==> src/rtl/taho_impuls_sched.sv <==
// Tacho/impulse readout scheduler: snapshots freq1/freq2/imp on each second strobe and
// serialises the enabled words onto one tagged valid/ready stream. Optional checksum word: TAHO_SCHED_CHKSUM_EN.
module taho_impuls_sched #(
    parameter logic [15:0] TIMEOUT_MS = 16'd500,
    parameter logic [2:0]  CH_EN_RST  = 3'b111
) (
    input  logic        clock,
    input  logic        reset,
    input  logic        sec,
    input  logic        msec,
    input  logic        cfg_we,
    input  logic [2:0]  cfg_ch_en,
    input  logic [15:0] freq1,
    input  logic [15:0] freq2,
    input  logic [15:0] imp,
    output logic [15:0] out_data,
    output logic [1:0]  out_id,
    output logic        out_valid,
    input  logic        out_ready,
    output logic        out_last,
    output logic        busy,
    output logic        overrun,
    input  logic        overrun_clr,
    output logic [7:0]  drop_cnt
);

    typedef enum logic [1:0] {
        IDLE,
        CAPTURE,
        SEND,
        DONE
    } state_t;

    state_t      state;
    state_t      state_nxt;
    logic [2:0]  ch_en;
    logic [2:0]  mask;
    logic [15:0] snap_f1;
    logic [15:0] snap_f2;
    logic [15:0] snap_imp;
    logic [1:0]  cur_id;
    logic [1:0]  id_nxt;
    logic [1:0]  first_id;
    logic [1:0]  next_data_id;
    logic [1:0]  adv_id;
    logic [15:0] tcnt;
    logic [15:0] tcnt_nxt;
    logic        higher;
    logic        hs;
    logic        tick_expire;
    logic        drop_evt;
    logic [15:0] word_mux;

    assign out_valid = (state == SEND);
    assign busy      = (state != IDLE);
    assign hs        = out_valid && out_ready;

    // Channel order is fixed ascending; mask is the frame's frozen copy of ch_en.
    always_comb begin
        first_id = 2'd2;
        if (ch_en[0]) begin
            first_id = 2'd0;
        end else if (ch_en[1]) begin
            first_id = 2'd1;
        end
    end

    always_comb begin
        higher = 1'b0;
        case (cur_id)
            2'd0:    higher = mask[1] || mask[2];
            2'd1:    higher = mask[2];
            default: higher = 1'b0;
        endcase
        next_data_id = ((cur_id == 2'd0) && mask[1]) ? 2'd1 : 2'd2;
    end

    assign tick_expire = msec && (({1'b0, tcnt} + 17'd1) >= {1'b0, TIMEOUT_MS});

`ifdef TAHO_SCHED_CHKSUM_EN
    logic [15:0] chk_sum;

    always_comb begin
        chk_sum = (mask[0] ? snap_f1 : 16'd0)
                + (mask[1] ? snap_f2 : 16'd0)
                + (mask[2] ? snap_imp : 16'd0);
    end

    assign out_last = out_valid && (cur_id == 2'd3);
    assign adv_id   = higher ? next_data_id : 2'd3;
`else
    assign out_last = out_valid && !higher;
    assign adv_id   = next_data_id;
`endif

    always_comb begin
        word_mux = 16'd0;
        case (cur_id)
            2'd0:    word_mux = snap_f1;
            2'd1:    word_mux = snap_f2;
            2'd2:    word_mux = snap_imp;
`ifdef TAHO_SCHED_CHKSUM_EN
            default: word_mux = chk_sum;
`else
            default: word_mux = 16'd0;
`endif
        endcase
    end

    assign out_data = out_valid ? word_mux : 16'd0;
    assign out_id   = out_valid ? cur_id : 2'd0;

    // A handshake in the same cycle as the terminal msec tick takes priority over the drop.
    always_comb begin
        state_nxt = state;
        id_nxt    = cur_id;
        tcnt_nxt  = tcnt;
        drop_evt  = 1'b0;
        case (state)
            IDLE: begin
                if (sec && (ch_en != 3'b000)) begin
                    state_nxt = CAPTURE;
                end
            end
            CAPTURE: begin
                id_nxt    = first_id;
                tcnt_nxt  = 16'd0;
                state_nxt = SEND;
            end
            SEND: begin
                if (hs) begin
                    tcnt_nxt = 16'd0;
                    if (out_last) begin
                        state_nxt = DONE;
                    end else begin
                        id_nxt = adv_id;
                    end
                end else if (tick_expire) begin
                    drop_evt  = 1'b1;
                    state_nxt = DONE;
                end else if (msec) begin
                    tcnt_nxt = tcnt + 16'd1;
                end
            end
            DONE: begin
                state_nxt = IDLE;
            end
            default: begin
                state_nxt = IDLE;
            end
        endcase
    end

    always_ff @(posedge clock or negedge reset) begin
        if (!reset) begin
            state <= IDLE;
        end else begin
            state <= state_nxt;
        end
    end

    always_ff @(posedge clock or negedge reset) begin
        if (!reset) begin
            ch_en    <= CH_EN_RST;
            mask     <= 3'b000;
            snap_f1  <= 16'd0;
            snap_f2  <= 16'd0;
            snap_imp <= 16'd0;
            cur_id   <= 2'd0;
            tcnt     <= 16'd0;
        end else begin
            if (cfg_we) begin
                ch_en <= cfg_ch_en;
            end
            if (state == CAPTURE) begin
                mask     <= ch_en;
                snap_f1  <= freq1;
                snap_f2  <= freq2;
                snap_imp <= imp;
            end
            cur_id <= id_nxt;
            tcnt   <= tcnt_nxt;
        end
    end

    // Overrun set beats a coincident clear so no lost strobe goes unreported.
    always_ff @(posedge clock or negedge reset) begin
        if (!reset) begin
            overrun  <= 1'b0;
            drop_cnt <= 8'd0;
        end else begin
            if (sec && (state != IDLE)) begin
                overrun <= 1'b1;
            end else if (overrun_clr) begin
                overrun <= 1'b0;
            end
            if (drop_evt && (drop_cnt != 8'hFF)) begin
                drop_cnt <= drop_cnt + 8'd1;
            end
        end
    end

endmodule

==> config.mk <==
export PLATFORM = ihp-sg13g2
export DESIGN_NAME = taho_impuls_sched
export DESIGN_NICKNAME = d
export VERILOG_FILES = /design/src/rtl/taho_impuls_sched.sv
export SDC_FILE = /design/constraint.sdc
export NUM_CORES = 1
export LEC_CHECK = 0
export ABC_CLOCK_PERIOD_IN_PS = 1300
export BUFFER_PORTS_ARGS = -buffer_cell sg13g2_buf_2
export CAP_MARGIN = 20
export CELL_PAD_IN_SITES_DETAIL_PLACEMENT = 2
export CELL_PAD_IN_SITES_GLOBAL_PLACEMENT = 2
export CORE_ASPECT_RATIO = 0.8
export CORE_MARGIN = 20
export CORE_UTILIZATION = 38
export CTS_CLUSTER_DIAMETER = 40
export CTS_CLUSTER_SIZE = 8
export DETAILED_ROUTE_END_ITERATION = 8
export PLACE_DENSITY_LB_ADDON = 0.1
export SLEW_MARGIN = 20
export SYNTH_ARGS = -nofsm -noshare
export SYNTH_HDL_FRONTEND = slang
export SYNTH_SLANG_ARGS = --single-unit
==> constraint.sdc <==
create_clock -name clock -period 1.3 [get_ports clock]
set_input_delay 0.13 -clock clock [delete_from_list [all_inputs] [get_ports clock]]
set_output_delay 0.13 -clock clock [all_outputs]
set_load 0.02 [all_outputs]
== Word-level counts from Yosys, hierarchy flattened ==
Cells that the tools add are included.

* Mux-type cells: 24
* Reduce and logical (&&, ||, !) cells: 18
* Add/subtract/negate cells: 3
* Eq/ne operators: 13
* Magnitude comparators: 1

{| class="wikitable"
|+ Operators by type and width
! cell !! number
|-
| 16-bit two-way mux || 4
|-
| 16-bit case mux with 3 select lines || 1
|-
| 16-bit case mux with 2 select lines || 1
|-
| 2-bit two-way mux || 10
|-
| 16-bit by 1-bit adder with 17-bit output (second input constant) || 1
|-
| 17-bit by 9-bit >= comparator with 1-bit output (second input constant) || 1
|-
| 16-bit by 1-bit adder with 16-bit output (second input constant) || 1
|-
| 3-bit AND reduction || 3
|-
| 8-bit by 1-bit adder with 8-bit output (second input constant) || 1
|-
| 8-bit != test (second input constant) || 1
|-
| 2-bit case mux with 4 select lines || 1
|-
| 1-bit logical AND || 7
|-
| 2-bit equality test (second input constant) || 3
|-
| 3-bit != test (second input constant) || 2
|-
| 2-bit nonzero test || 3
|-
| 1-bit two-way mux || 5
|-
| 2-bit by 1-bit equality test with 1-bit output (second input constant) || 2
|-
| 2-bit zero test || 2
|-
| 2-bit != test (second input constant) || 2
|-
| 2-bit case mux with 2 select lines || 1
|-
| 3-bit by 1-bit != test with 1-bit output (second input constant) || 1
|-
| 3-bit by 2-bit != test with 1-bit output (second input constant) || 1
|-
| 3-bit nonzero test || 1
|-
| 2-bit by 1-bit != test with 1-bit output (second input constant) || 1
|-
| other kinds (3) || 3
|}

* Logic and storage cells: 69
* Flip-flop bits (word level): 83

== Depth between registers and ports, before layout ==
Gate-level depths: netlist of the first run.

* Depth in word-level cells: 7
* Depth in mapped cells: 6
* Gate-level depth less buffers: 5

== Worst setup path after synthesis of the first run ==
OpenSTA, ideal clock, no wires.

* Kind: reg-to-reg
* Start point: register tcnt[4]
* End point: register drop_cnt[2]
* Arrival: 954 ps
* Required time: 1170 ps
* Setup time: 130 ps
* Cell stages (with the launch flop): 7
* Slack: 215 ps
* Cell sequence: dfrbpq_1 > and2_2 > and4_1 > a21oi_2 > buf_4 > nor4_1 > xnor2_1

* Longest elaborated chain between the ends: 7

{| class="wikitable"
|+ RTL lines
! what !! RTL line !! RTL
|-
| start, declared || 46 || <nowiki>logic [15:0] tcnt;</nowiki>
|-
| start signal, assigned || 182 || <nowiki>tcnt <= tcnt_nxt;</nowiki>
|-
| 16-bit by 1-bit adder with 17-bit output || 78 || <nowiki>assign tick_expire = msec && (({1'b0, tcnt} + 17'd1) >= {1'b0, TIMEOUT_MS});</nowiki>
|-
| 17-bit by 9-bit >= comparator with 1-bit output || 78 ||
|-
| 1-bit logical AND || 78 ||
|-
| 1-bit two-way mux || 138 || <nowiki>end else if (tick_expire) begin</nowiki>
|-
| 1-bit two-way mux || 131 || <nowiki>if (hs) begin</nowiki>
|-
| 1-bit two-way mux || 119 || <nowiki>case (state)</nowiki>
|-
| 1-bit logical AND || 197 || <nowiki>if (drop_evt && (drop_cnt != 8'hFF)) begin</nowiki>
|-
| end signal, assigned || 198 || <nowiki>drop_cnt <= drop_cnt + 8'd1;</nowiki>
|-
| end, declared || 24 || <nowiki>output logic [7:0] drop_cnt</nowiki>
|}

No other way between the ends.
A chain may end at the register's enable or synchronous reset.

== Final worst setup path of the first run ==
* Start point: register cur_id[1]
* End point: output out_data[2]

* Longest elaborated chain between the ends: 3

{| class="wikitable"
|+ RTL lines
! what !! RTL line !! RTL
|-
| start, declared || 41 || <nowiki>logic [1:0] cur_id;</nowiki>
|-
| start signal, assigned || 181 || <nowiki>cur_id <= id_nxt;</nowiki>
|-
| 2-bit equality test, or another cell as far along || 98 || <nowiki>case (cur_id)</nowiki>
|-
| 16-bit case mux with 3 select lines * || 98 ||
|-
| 16-bit two-way mux * || 110 || <nowiki>assign out_data = out_valid ? word_mux : 16'd0;</nowiki>
|-
| end, declared || 16 || <nowiki>output logic [15:0] out_data,</nowiki>
|}

Mark *: on every way between the ends. The rest lies on a longest branch, timed or not.

==> reports/results.txt, run 1 <==
Status -> finished with violations
Failing checks -> fanout limit
Largest net degree at the start of global routing -> 17
Chip width -> 191 um
Post-Syn Instances -> 328
CTS tree -> built
Data arrival time of the worst path -> 1.14 ns
Total wire length -> 15600 um
Starting Density -> 0.393
Synth area leaders -> dfrbpq_1 58%, mux2_1 17%, nor2_1 2.9%
Worst Clk Skew -> 0.00595 ns
Vias in the first global route -> 3293
Layout cell share with drive strength beyond 1 -> 0.284
Worst path max stage delay -> 0.23 ns
Initial DRC Count -> 144
Combinational Power Share -> 0.278
NumNets Final -> 539
Int Pwr -> 8.13 mW
Critical path, cell by cell -> buf_8 > buf_16 > mux2_1 > a22oi_1 > nor2_2 > buf_8
Sw frac -> 0.238
Peak Freq -> 787 MHz
Slew headroom -> 0.908
Metal3 Routed Length -> 7190 um
Skew-Pair Late Insertion Delay -> 0.29 ns
Fin crit period -> 1.27 ns
Crit path capture type -> primary output
Ys flop type -> dfrbpq_1
Vias -> 2942
GR Overflow Total -> 0
DRT Metal2 WL -> 8380 um
Maxcap violations -> 0
Worst EP required -> 1.17 ns
Register share of total power -> 0.464
Power consumption -> 10.7 mW
Port bufs -> 87
Avg Cell Area, Syn -> 21.1 um2
Core area -> 0.0176 mm2
Area Growth Syn to Fin -> 31.6%
Setup WS pre-CTS -> 0.0478 ns
Seq/Total Area, Yosys -> 0.581
Utilization after layout -> 0.517
Cell Area, Synth -> 0.00692 mm2
Antenna Violating Nets Remaining -> 0
Setup Crit Path Kind -> reg -> out
Well-Tap Cells -> 0
Yosys reg bits -> 82
DRT Pass-1 Iters -> 4
Pins over their fanout limit -> 1
Final number of hold-violating endpoints -> 0
H-tree depth -> 4
Initial antenna violation count -> 0
GRT Resource Usage Total -> 0.0678
Metal4 wire len -> 75 um
Final setup violation count -> 0
Max IR drop VDD -> 0.00971 V
Worst min path class -> in -> reg
CP Launch Type -> flop
Critical-path maximum fanout -> 7
Measured slew at the worst slew-check pin -> 0.232 ns
Yosys cell types -> 29
Inserted Diodes -> 0
Cell mode on critical path -> buf_8
GP Congestion -> 0.510
Final Max Tran Viols -> 0
RSZ-0062 raised after global routing -> yes
Worst-path clk slew -> 0.03 ns
Syn Nets -> 386
DRC Markers -> 0
Die Y -> 161 um
Synth warn -> 1
TritonCTS sink count -> 82
PD cells -> 1170 mW/mm2
Total CTS buffers -> 17
DP HPWL -> 11900 um
Root buffer cell -> buf_8
Top Ports -> 88
Worst Slack Setup Final -> 0.0302 ns
Leak -> 594 nW
First-pass GRT wire length -> 23500 um
Clock tree buffer depth -> 2
Cell accounting for the most synthesized area -> dfrbpq_1
Die area -> 0.0307 mm2
Net Sw Power -> 2.54 mW
Drt wl/cell -> 31.7 um
Slowest stage cell on the critical path -> dfrbpq_2
Post-synth top area share -> 0.581
Vias per Instance -> 5.97
Clk network pwr share -> 0.257
# rows -> 31
Tcrit/Tclk final -> 0.977
==> final cells by class <==
class,count,area [um2]
clock buffers,17,749
flip-flops and latches,82,4020
multi-input cells,219,2740
repair buffers,150,1450
clock inverters,14,76.2
fillers,1036,8500
inverters,11,61.7
==> logic make-up (layout without fill, tap and decap cells) <==
family,after synthesis,count (layout),share of synthesized area
and+or+nand+nor,97,97,0.124
DFF,82,82,0.581
muxes,66,66,0.173
AOI/OAI and AO/OA,47,47,0.0757
buffers and inverters,27,192,0.0281
xor gates and xnor gates,9,9,0.0189
==> state kept, by name, indices dropped and copies added, names as in the netlist <==
signal and count:
mask 2, snap_imp 16, overrun 1, snap_f2 16, snap_f1 16, ch_en 3
tcnt 16, cur_id 2, drop_cnt 8, state 2
==> stage by stage <==
| step | setup TNS [ns] | hold slack (ns) | cells | area, um2 |
|---|---|---|---|---|
| 6_report | 0 | 0.0278 | 493 | 9100 |
| 4_1_cts | 0 | 0.00124 | 480 | 8850 |
| 3_3_place_gp | 0 | 0.262 | 444 | 7940 |
| 5_1_grt | -0.677 | 0.00754 | 493 | 9100 |
| 3_5_place_dp | 0 | 0.266 | 444 | 7940 |
| 2_1_floorplan | 0 | 0.202 | 328 | 6920 |
==> power groups by stage <==
stage	Sequential (mW)	Clock (mW)	Combinational, mW
floorplan	4.86	0	1.82
global placement	4.95	0	2.62
finish	4.95	2.75	2.97
detailed placement	4.99	0	2.67
global route	5.04	2.88	3.21
CTS	4.97	2.78	2.75
==> path summary, 6_finish.rpt <==
check	depth (start not counted)	end	slack [ns]	startpoint
setup / recovery	6	out_data[2]	0.03	cur_id[1]
hold / removal	2	snap_imp[9]	0.03	imp[9]
setup reg to reg	6	drop_cnt[2]	0.06	tcnt[4]
hold reg to reg	1	tcnt[10]	0.28	tcnt[10]
max in group asynchronous	3	snap_f2[14]	0.77	reset
min in group asynchronous	1	drop_cnt[3]	0.08	reset
==> synthesized netlist by cell type (2+ instances only) <==
cell / number
or2_1: 5
nand2_1: 14
nand2b_1: 8
or3_1: 2
a22oi_1: 17
nor2b_1: 4
o21ai_1: 5
or4_1: 2
xor2_1: 5
dfrbpq_1: 82
a21o_1: 14
mux2_1: 66
nand4_1: 4
a21oi_2: 2
nor2_1: 28
a21oi_1: 8
buf_1: 9
inv_1: 11
buf_2: 6
nor3_1: 5
and2_1: 10
xnor2_1: 4
nor4_1: 5
nand3_1: 6
and4_1: 2
==> cell usage in the layout, fill, tap and decap left out <==
cell           count
a21o_1            14
a21oi_1            7
a21oi_2            3
a221oi_1           1
a22oi_1           17
and2_1            10
and2_2             1
and4_1             2
buf_1             37
buf_16            17
buf_2             99
buf_4              4
buf_8              6
dfrbpq_1          80
dfrbpq_2           2
dlygate4sd3_1      4
inv_1             24
inv_2              1
mux2_1            66
nand2_1           14
nand2b_1           7
nand2b_2           1
nand3_1            6
nand3b_1           1
nand4_1            4
nor2_1            23
nor2_2             5
nor2b_1            4
nor3_1             4
nor3_2             1
nor4_1             5
o21ai_1            5
or2_1              5
or3_1              2
or4_1              2
xnor2_1            4
xor2_1             5
==> repair_timing <==
action                                  CTS  global route
hold endpoints to repair                  3             1
endpoints found under the setup margin   15            39
pin swaps                                 0             2
gates resized for setup                   9            24
setup buffers                             2            12
hold buffers                              3             1
==> layer usage <==
layer,global-route usage,part of all wire
Metal3,0.114,0.46
Metal5,0,0
Metal2,0.162,0.54
Metal4,0,0.0048
==> critical path: cells and delay by family (launching register included) <==
kind	cells	cell delay (ns)
simple gates	1	0.08
compound gates	1	0.11
flops	1	0.23
mux	1	0.15
buf+inv	3	0.27
(Power assumes the default switching activity.)
==> run 2, diff against run 1 <==
ABC_AREA = 1   (was unset)
CORE_UTILIZATION = 37   (was 38)
MAX_ROUTING_LAYER = Metal4   (was unset)
==> reports/results.txt, run 2 <==
Status -> finished with violations
Failing checks -> fanout limit, setup timing
Worst Clk Skew -> 0.00402 ns
Power consumption -> 10.9 mW
Final number of hold-violating endpoints -> 0
Synth warn -> 1
Syn Nets -> 437
Dpl cells -> 534
Count leader, synth -> dfrbpq_1
DRC Markers -> 0
Die Y -> 163 um
First-pass GRT wire length -> 27400 um
Peak Freq -> 583 MHz
XOR/XNOR Fraction of Synth Area -> 0.0187
Compound-Gate Fraction of Synth Area -> 0.0682
R2r endpoint -> drop_cnt[4]
Vias per Instance -> 5.81
Combinational Power Share -> 0.289
Data arrival time of the worst path -> 1.89 ns
Cell mode on critical path -> nand3_1
Final non-filler cell total -> 591
Maxcap violations -> 0
Worst path max stage delay -> 0.20 ns
Worst EP required -> 1.47 ns
WHS Endpoint -> overrun
CP Launch Type -> flop
Register-to-register setup slack -> -0.42 ns
Measured slew at the worst slew-check pin -> 0.264 ns
Critical-path maximum fanout -> 6
Tcrit/Tclk final -> 1.32
NumNets Final -> 636
Core area -> 0.0179 mm2
DRT Pass-1 Iters -> 4
Utilization after layout -> 0.543
Cell Area, Synth -> 0.00699 mm2
Root buffer cell -> buf_8
TritonCTS sink count -> 82
Most frequent cells in the layout -> 103 x buf_2, 76 x dfrbpq_1, 73 x buf_1
# rows -> 31
Skew-Pair Late Insertion Delay -> 0.29 ns
Final Max Tran Viols -> 0
Metal4 wire len -> 89 um
Worst Hold Launch -> sec
Well-Tap Cells -> 0
Chip width -> 194 um
GR Overflow Total -> 0
Simple-gate share of the synthesized area -> 0.176
Buffers & Inverters on Critical Path -> 2
Setup WS pre-CTS -> -0.354 ns
Total CTS buffers -> 17
Initial antenna violation count -> 0
FF-to-FF Start -> tcnt[1]
Pins over their fanout limit -> 1
Setup TNS Final -> -9.54 ns
Leak -> 579 nW
Final setup violation count -> 25
RSZ-0062 raised after global routing -> yes
CTS tree -> built
Sw frac -> 0.257
Seq/Total Area, Yosys -> 0.575
Synth area leaders -> dfrbpq_1 57%, mux2_1 12%, nand2_1 8.1%
Top Ports -> 88
Port bufs -> 87
DP HPWL -> 12700 um
Avg Cell Area, Syn -> 18.4 um2
Yosys cell types -> 24
Post-Syn Instances -> 379
Drt wl/cell -> 31.1 um
Main combinational cell family by area after synthesis -> simple AND/OR/NAND/NOR gates
Max IR drop VDD -> 0.0408 V
Delay-heaviest family, CP -> simple AND/OR/NAND/NOR gates
Antenna Violating Nets Remaining -> 0
Slowest stage cell on the critical path -> dfrbpq_2
Total wire length -> 18400 um
Metal3 Routed Length -> 7710 um
Worst Slack Setup Final -> -0.416 ns
Register share of total power -> 0.458
Post-synth top cells -> 82 x dfrbpq_1, 78 x nand2_1, 48 x mux2_1
Crit path capture type -> flop
Starting Density -> 0.389
Critical path, cell by cell -> nand3_1 > nor3_2 > nand4_1 > buf_2 > nor2b_2 > nand3_1 > nor2_1 > nor2_1 > nand3_1 > nand3_1 > buf_2 > nor2b_2 > nand2_1 > nand2_1
Clock tree buffer depth -> 2
Clk network pwr share -> 0.254
Post-synthesis mux area share -> 0.125
Vias in the first global route -> 3877
Hold depth -> 3
Commonest non-fill, non-tap cell in the layout -> buf_2
R2R depth -> 14
Ys flop type -> dfrbpq_1
Largest net degree at the start of global routing -> 17
GP Congestion -> 0.631
H-tree depth -> 4
Layout cell share with drive strength beyond 1 -> 0.347
GRT Resource Usage Total -> 0.106
Setup Crit Path Kind -> reg -> reg
Worst min path class -> in -> reg
Net Sw Power -> 2.80 mW
Die area -> 0.0315 mm2
Cell accounting for the most synthesized area -> dfrbpq_1
PD cells -> 1120 mW/mm2
Inserted Diodes -> 0
DRT Metal2 WL -> 10600 um
Yosys reg bits -> 82
Post-synth top area share -> 0.575
Fin crit period -> 1.72 ns
Area Growth Syn to Fin -> 39.5%
Int Pwr -> 8.08 mW
Slew headroom -> 0.895
Initial DRC Count -> 169
Vias -> 3431
Worst-path clk slew -> 0.03 ns
==> run 2: changes by cell type in the layout (fill, tap and decap cells not counted), sizes merged, moves of 10 or more <==
cell / delta
a21o: -14
a21oi: +14
and2: -10
buf: +44
inv: +18
mux2: -18
nand2: +66
nand3: +14
==> run 2: timing repair <==
item,in CTS,in global routing
resized for setup,47,30
setup buffers,13,13
hold buffers,4,0
pin swaps,5,11
endpoints found under the hold margin,4,0
endpoints found under the setup margin,44,41
==> run 2: worst max path at each step <==
stage	to	startpoint	cells after the start	slack [ns]
6_report	drop_cnt[4]	tcnt[1]	14	-0.42
3_5_place_dp	tcnt[7]	tcnt[3]	12	-0.35
2_1_floorplan	drop_cnt[6]	tcnt[1]	11	-0.16
5_1_grt	drop_cnt[4]	tcnt[1]	14	-0.58
4_1_cts	tcnt[0]	tcnt[3]	14	-0.34
3_3_place_gp	tcnt[2]	tcnt[3]	12	-0.32
==> run 2: through the flow <==
step                      area [um2]  hold slack, ns
final                           9750          0.0162
after detailed placement        8320           0.266
after floorplan                 6990           0.202
after global routing            9750         0.00479
after CTS                       9510         0.00131
after global placement          8320           0.263
==> run 2: final cells by class <==
cell class | instances | area [um2]
flip-flops and latches | 82 | 4030
repair buffers | 193 | 1820
clock inverters | 14 | 76.2
fillers | 1064 | 8200
inverters | 29 | 181
clock buffers | 18 | 757
multi-input cells | 255 | 2890
==> run 2: worst register-to-register path, stage by stage (launching register included) <==
cell,delay (ns)
dfrbpq_2,0.20
nand3_1,0.13
nor3_2,0.13
nand4_1,0.12
buf_2,0.12
nor2b_2,0.07
nand3_1,0.14
nor2_1,0.09
nor2_1,0.05
nand3_1,0.05
nand3_1,0.10
buf_2,0.13
nor2b_2,0.14
nand2_1,0.09
nand2_1,0.04
==> run 2: metal layers <==
metal / global-route usage / share of wire
Metal3: 0.119 / 0.42
Metal2: 0.196 / 0.58
Metal5: - / 0
Metal4: 0 / 0.0048
==> run 2: cell families after synthesis <==
| kind of cell | Yosys count |
|---|---|
| compound gates | 49 |
| mux | 48 |
| xor+xnor | 9 |
| buf+inv | 42 |
| simple gates | 149 |
| flops | 82 |
==> run 2: power by group through the flow <==
stage	clock, mW	sequential (mW)	combinational [mW]
2_1_floorplan	0	4.88	1.66
3_3_place_gp	0	4.95	2.55
3_5_place_dp	0	4.99	2.61
4_1_cts	2.79	4.98	2.97
5_1_grt	2.89	5.04	3.42
6_report	2.76	4.98	3.14
==> run 3, diff against run 2 <==
BUFFER_PORTS_ARGS = -buffer_cell sg13g2_buf_1   (was -buffer_cell sg13g2_buf_2)
==> reports/results.txt, run 3 (synthesized netlist as in run 2, its figures left out) <==
Vias per Instance -> 5.60
Core area -> 0.0179 mm2
Filler cells -> 1106
Worst EP required -> 1.48 ns
RSZ-0062 raised after global routing -> yes
TritonCTS sink count -> 82
Worst-path clk slew -> 0.03 ns
Chip width -> 194 um
# rows -> 31
H-tree depth -> 4
Leak -> 584 nW
Most frequent cells in the layout -> 146 x buf_1, 77 x dfrbpq_1, 48 x nand2_1, 48 x mux2_1, 39 x inv_1
Critical-path maximum fanout -> 7
Status -> finished with violations
Slowest stage cell on the critical path -> dfrbpq_2
Well-Tap Cells -> 0
Vias in the first global route -> 3836
CP Launch Type -> flop
Buffers & Inverters on Critical Path -> 4
Final Max Tran Viols -> 0
PD cells -> 1100 mW/mm2
Top Usage Layer GRT -> Metal2
Commonest non-fill, non-tap cell in the layout -> buf_1
Antenna Violating Nets Remaining -> 0
Clock tree buffer depth -> 2
Cell mode on critical path -> nand3_1
Peak Freq -> 576 MHz
GRT Resource Usage Total -> 0.105
Layout cell share with drive strength beyond 1 -> 0.198
Root buffer cell -> buf_8
Tcrit/Tclk final -> 1.33
Delay-heaviest family, CP -> simple AND/OR/NAND/NOR gates
Setup WS pre-CTS -> -0.324 ns
Inserted Diodes -> 0
Measured slew at the worst slew-check pin -> 0.294 ns
Initial DRC Count -> 102
R2r endpoint -> drop_cnt[1]
Starting Density -> 0.389
DP HPWL -> 13000 um
Die Y -> 163 um
Multi-input logic area -> 0.00284 mm2
Fin crit period -> 1.74 ns
GP Congestion -> 0.624
WHS Endpoint -> snap_f1[7]
Failing checks -> fanout limit, setup timing
Total wire length -> 17400 um
NumNets Final -> 632
Data arrival time of the worst path -> 1.91 ns
Worst Slack Setup Final -> -0.435 ns
DRT Pass-1 Iters -> 4
Crit path capture type -> flop
Register-to-register setup slack -> -0.44 ns
GR Metal2 Demand/Resource -> 0.197
Metal3 Routed Length -> 7330 um
Metal3 GRT Util -> 0.116
Vias -> 3286
Slew headroom -> 0.883
Top Ports -> 88
Area Growth Syn to Fin -> 35.4%
DRT Metal2 WL -> 10000 um
Port bufs -> 87
Critical path, cell by cell -> nand3_1 > nor3_2 > nand4_1 > nor2b_2 > nand3_1 > buf_1 > xnor2_1 > nand3_1 > buf_1 > buf_2 > nand4_1 > buf_4 > nand2_1 > nand2_2
CP Depth -> 14
First-pass GRT wire length -> 27100 um
Pins over their fanout limit -> 1
Min Hold Slack -> 0.0242 ns
Metal4 wire len -> 87 um
GR Overflow Total -> 0
Drt wl/cell -> 29.7 um
Global Route Metal4 Usage -> 0
Worst min path class -> in -> reg
Die area -> 0.0315 mm2
FF+latch area -> 0.00403 mm2
Initial antenna violation count -> 0
Maxcap violations -> 0
Worst Hold Launch -> freq1[7]
Skew-Pair Late Insertion Delay -> 0.29 ns
Max IR drop VDD -> 0.0383 V
Setup Crit Path Kind -> reg -> reg
Hold depth -> 2
DRC Markers -> 0
FF-to-FF Start -> tcnt[0]
Worst Clk Skew -> 0.00471 ns
Total CTS buffers -> 17
Final setup violation count -> 41
Final number of hold-violating endpoints -> 0
Worst path max stage delay -> 0.20 ns
Largest net degree at the start of global routing -> 17
R2R depth -> 14
CTS tree -> built
## run 3: changes by cell type in the layout (fill, tap and decap cells not counted), sizes merged
| cell | previous run | this run |
|---|---|---|
| buf | 207 | 203 |
## run 3: how the worst max path moves through the flow
stage / start / endpoint / slack, ns
2_1_floorplan: tcnt[1] / drop_cnt[6] / -0.16
3_3_place_gp: tcnt[3] / tcnt[2] / -0.30
3_5_place_dp: tcnt[3] / tcnt[3] / -0.32
4_1_cts: tcnt[0] / tcnt[10] / -0.35
5_1_grt: tcnt[0] / tcnt[3] / -0.56
6_report: tcnt[0] / drop_cnt[1] / -0.44
## run 3: per-stage QoR
step	power [mW]	TNS, ns	cell area, um2	instances	util
final	10.4	-10.42	9460	587	0.527
after CTS	10.5	-9.38	9290	579	0.518
after detailed placement	7.51	-7.46	8240	537	0.460
after global routing	10.9	-16.50	9460	587	0.527
after floorplan	6.55	-3.44	6990	379	-
after global placement	7.41	-6.86	8240	537	0.460
## run 3: layout make-up
cell class / count / area share
clock buffers: 18 / 0.0799
multi-input cells: 255 / 0.300
repair buffers: 189 / 0.168
flip-flops and latches: 82 / 0.425
inverters: 29 / 0.0186
clock inverters: 14 / 0.00805
## run 3: timing repair
action	4_1_cts	5_1_grt
pin swaps	2	5
setup endpoints to repair	44	45
setup buffers	7	8
resized for setup	38	26
hold endpoints to repair	4	0
hold buffers	4	0
## run 3: where the power goes
part	total [mW]	switching [mW]	internal (mW)
clock network	2.76	0.875	1.88
registers	4.97	0.332	4.64
logic	2.71	1.43	1.28
total	10.4	2.64	7.80
## run 3: metal layers
metal / up-vias / part of all wire
Metal5: - / 0
Metal4: 0 / 0.0050
Metal3: 23 / 0.42
Metal2: 1526 / 0.57
Metal1: 1737 / -
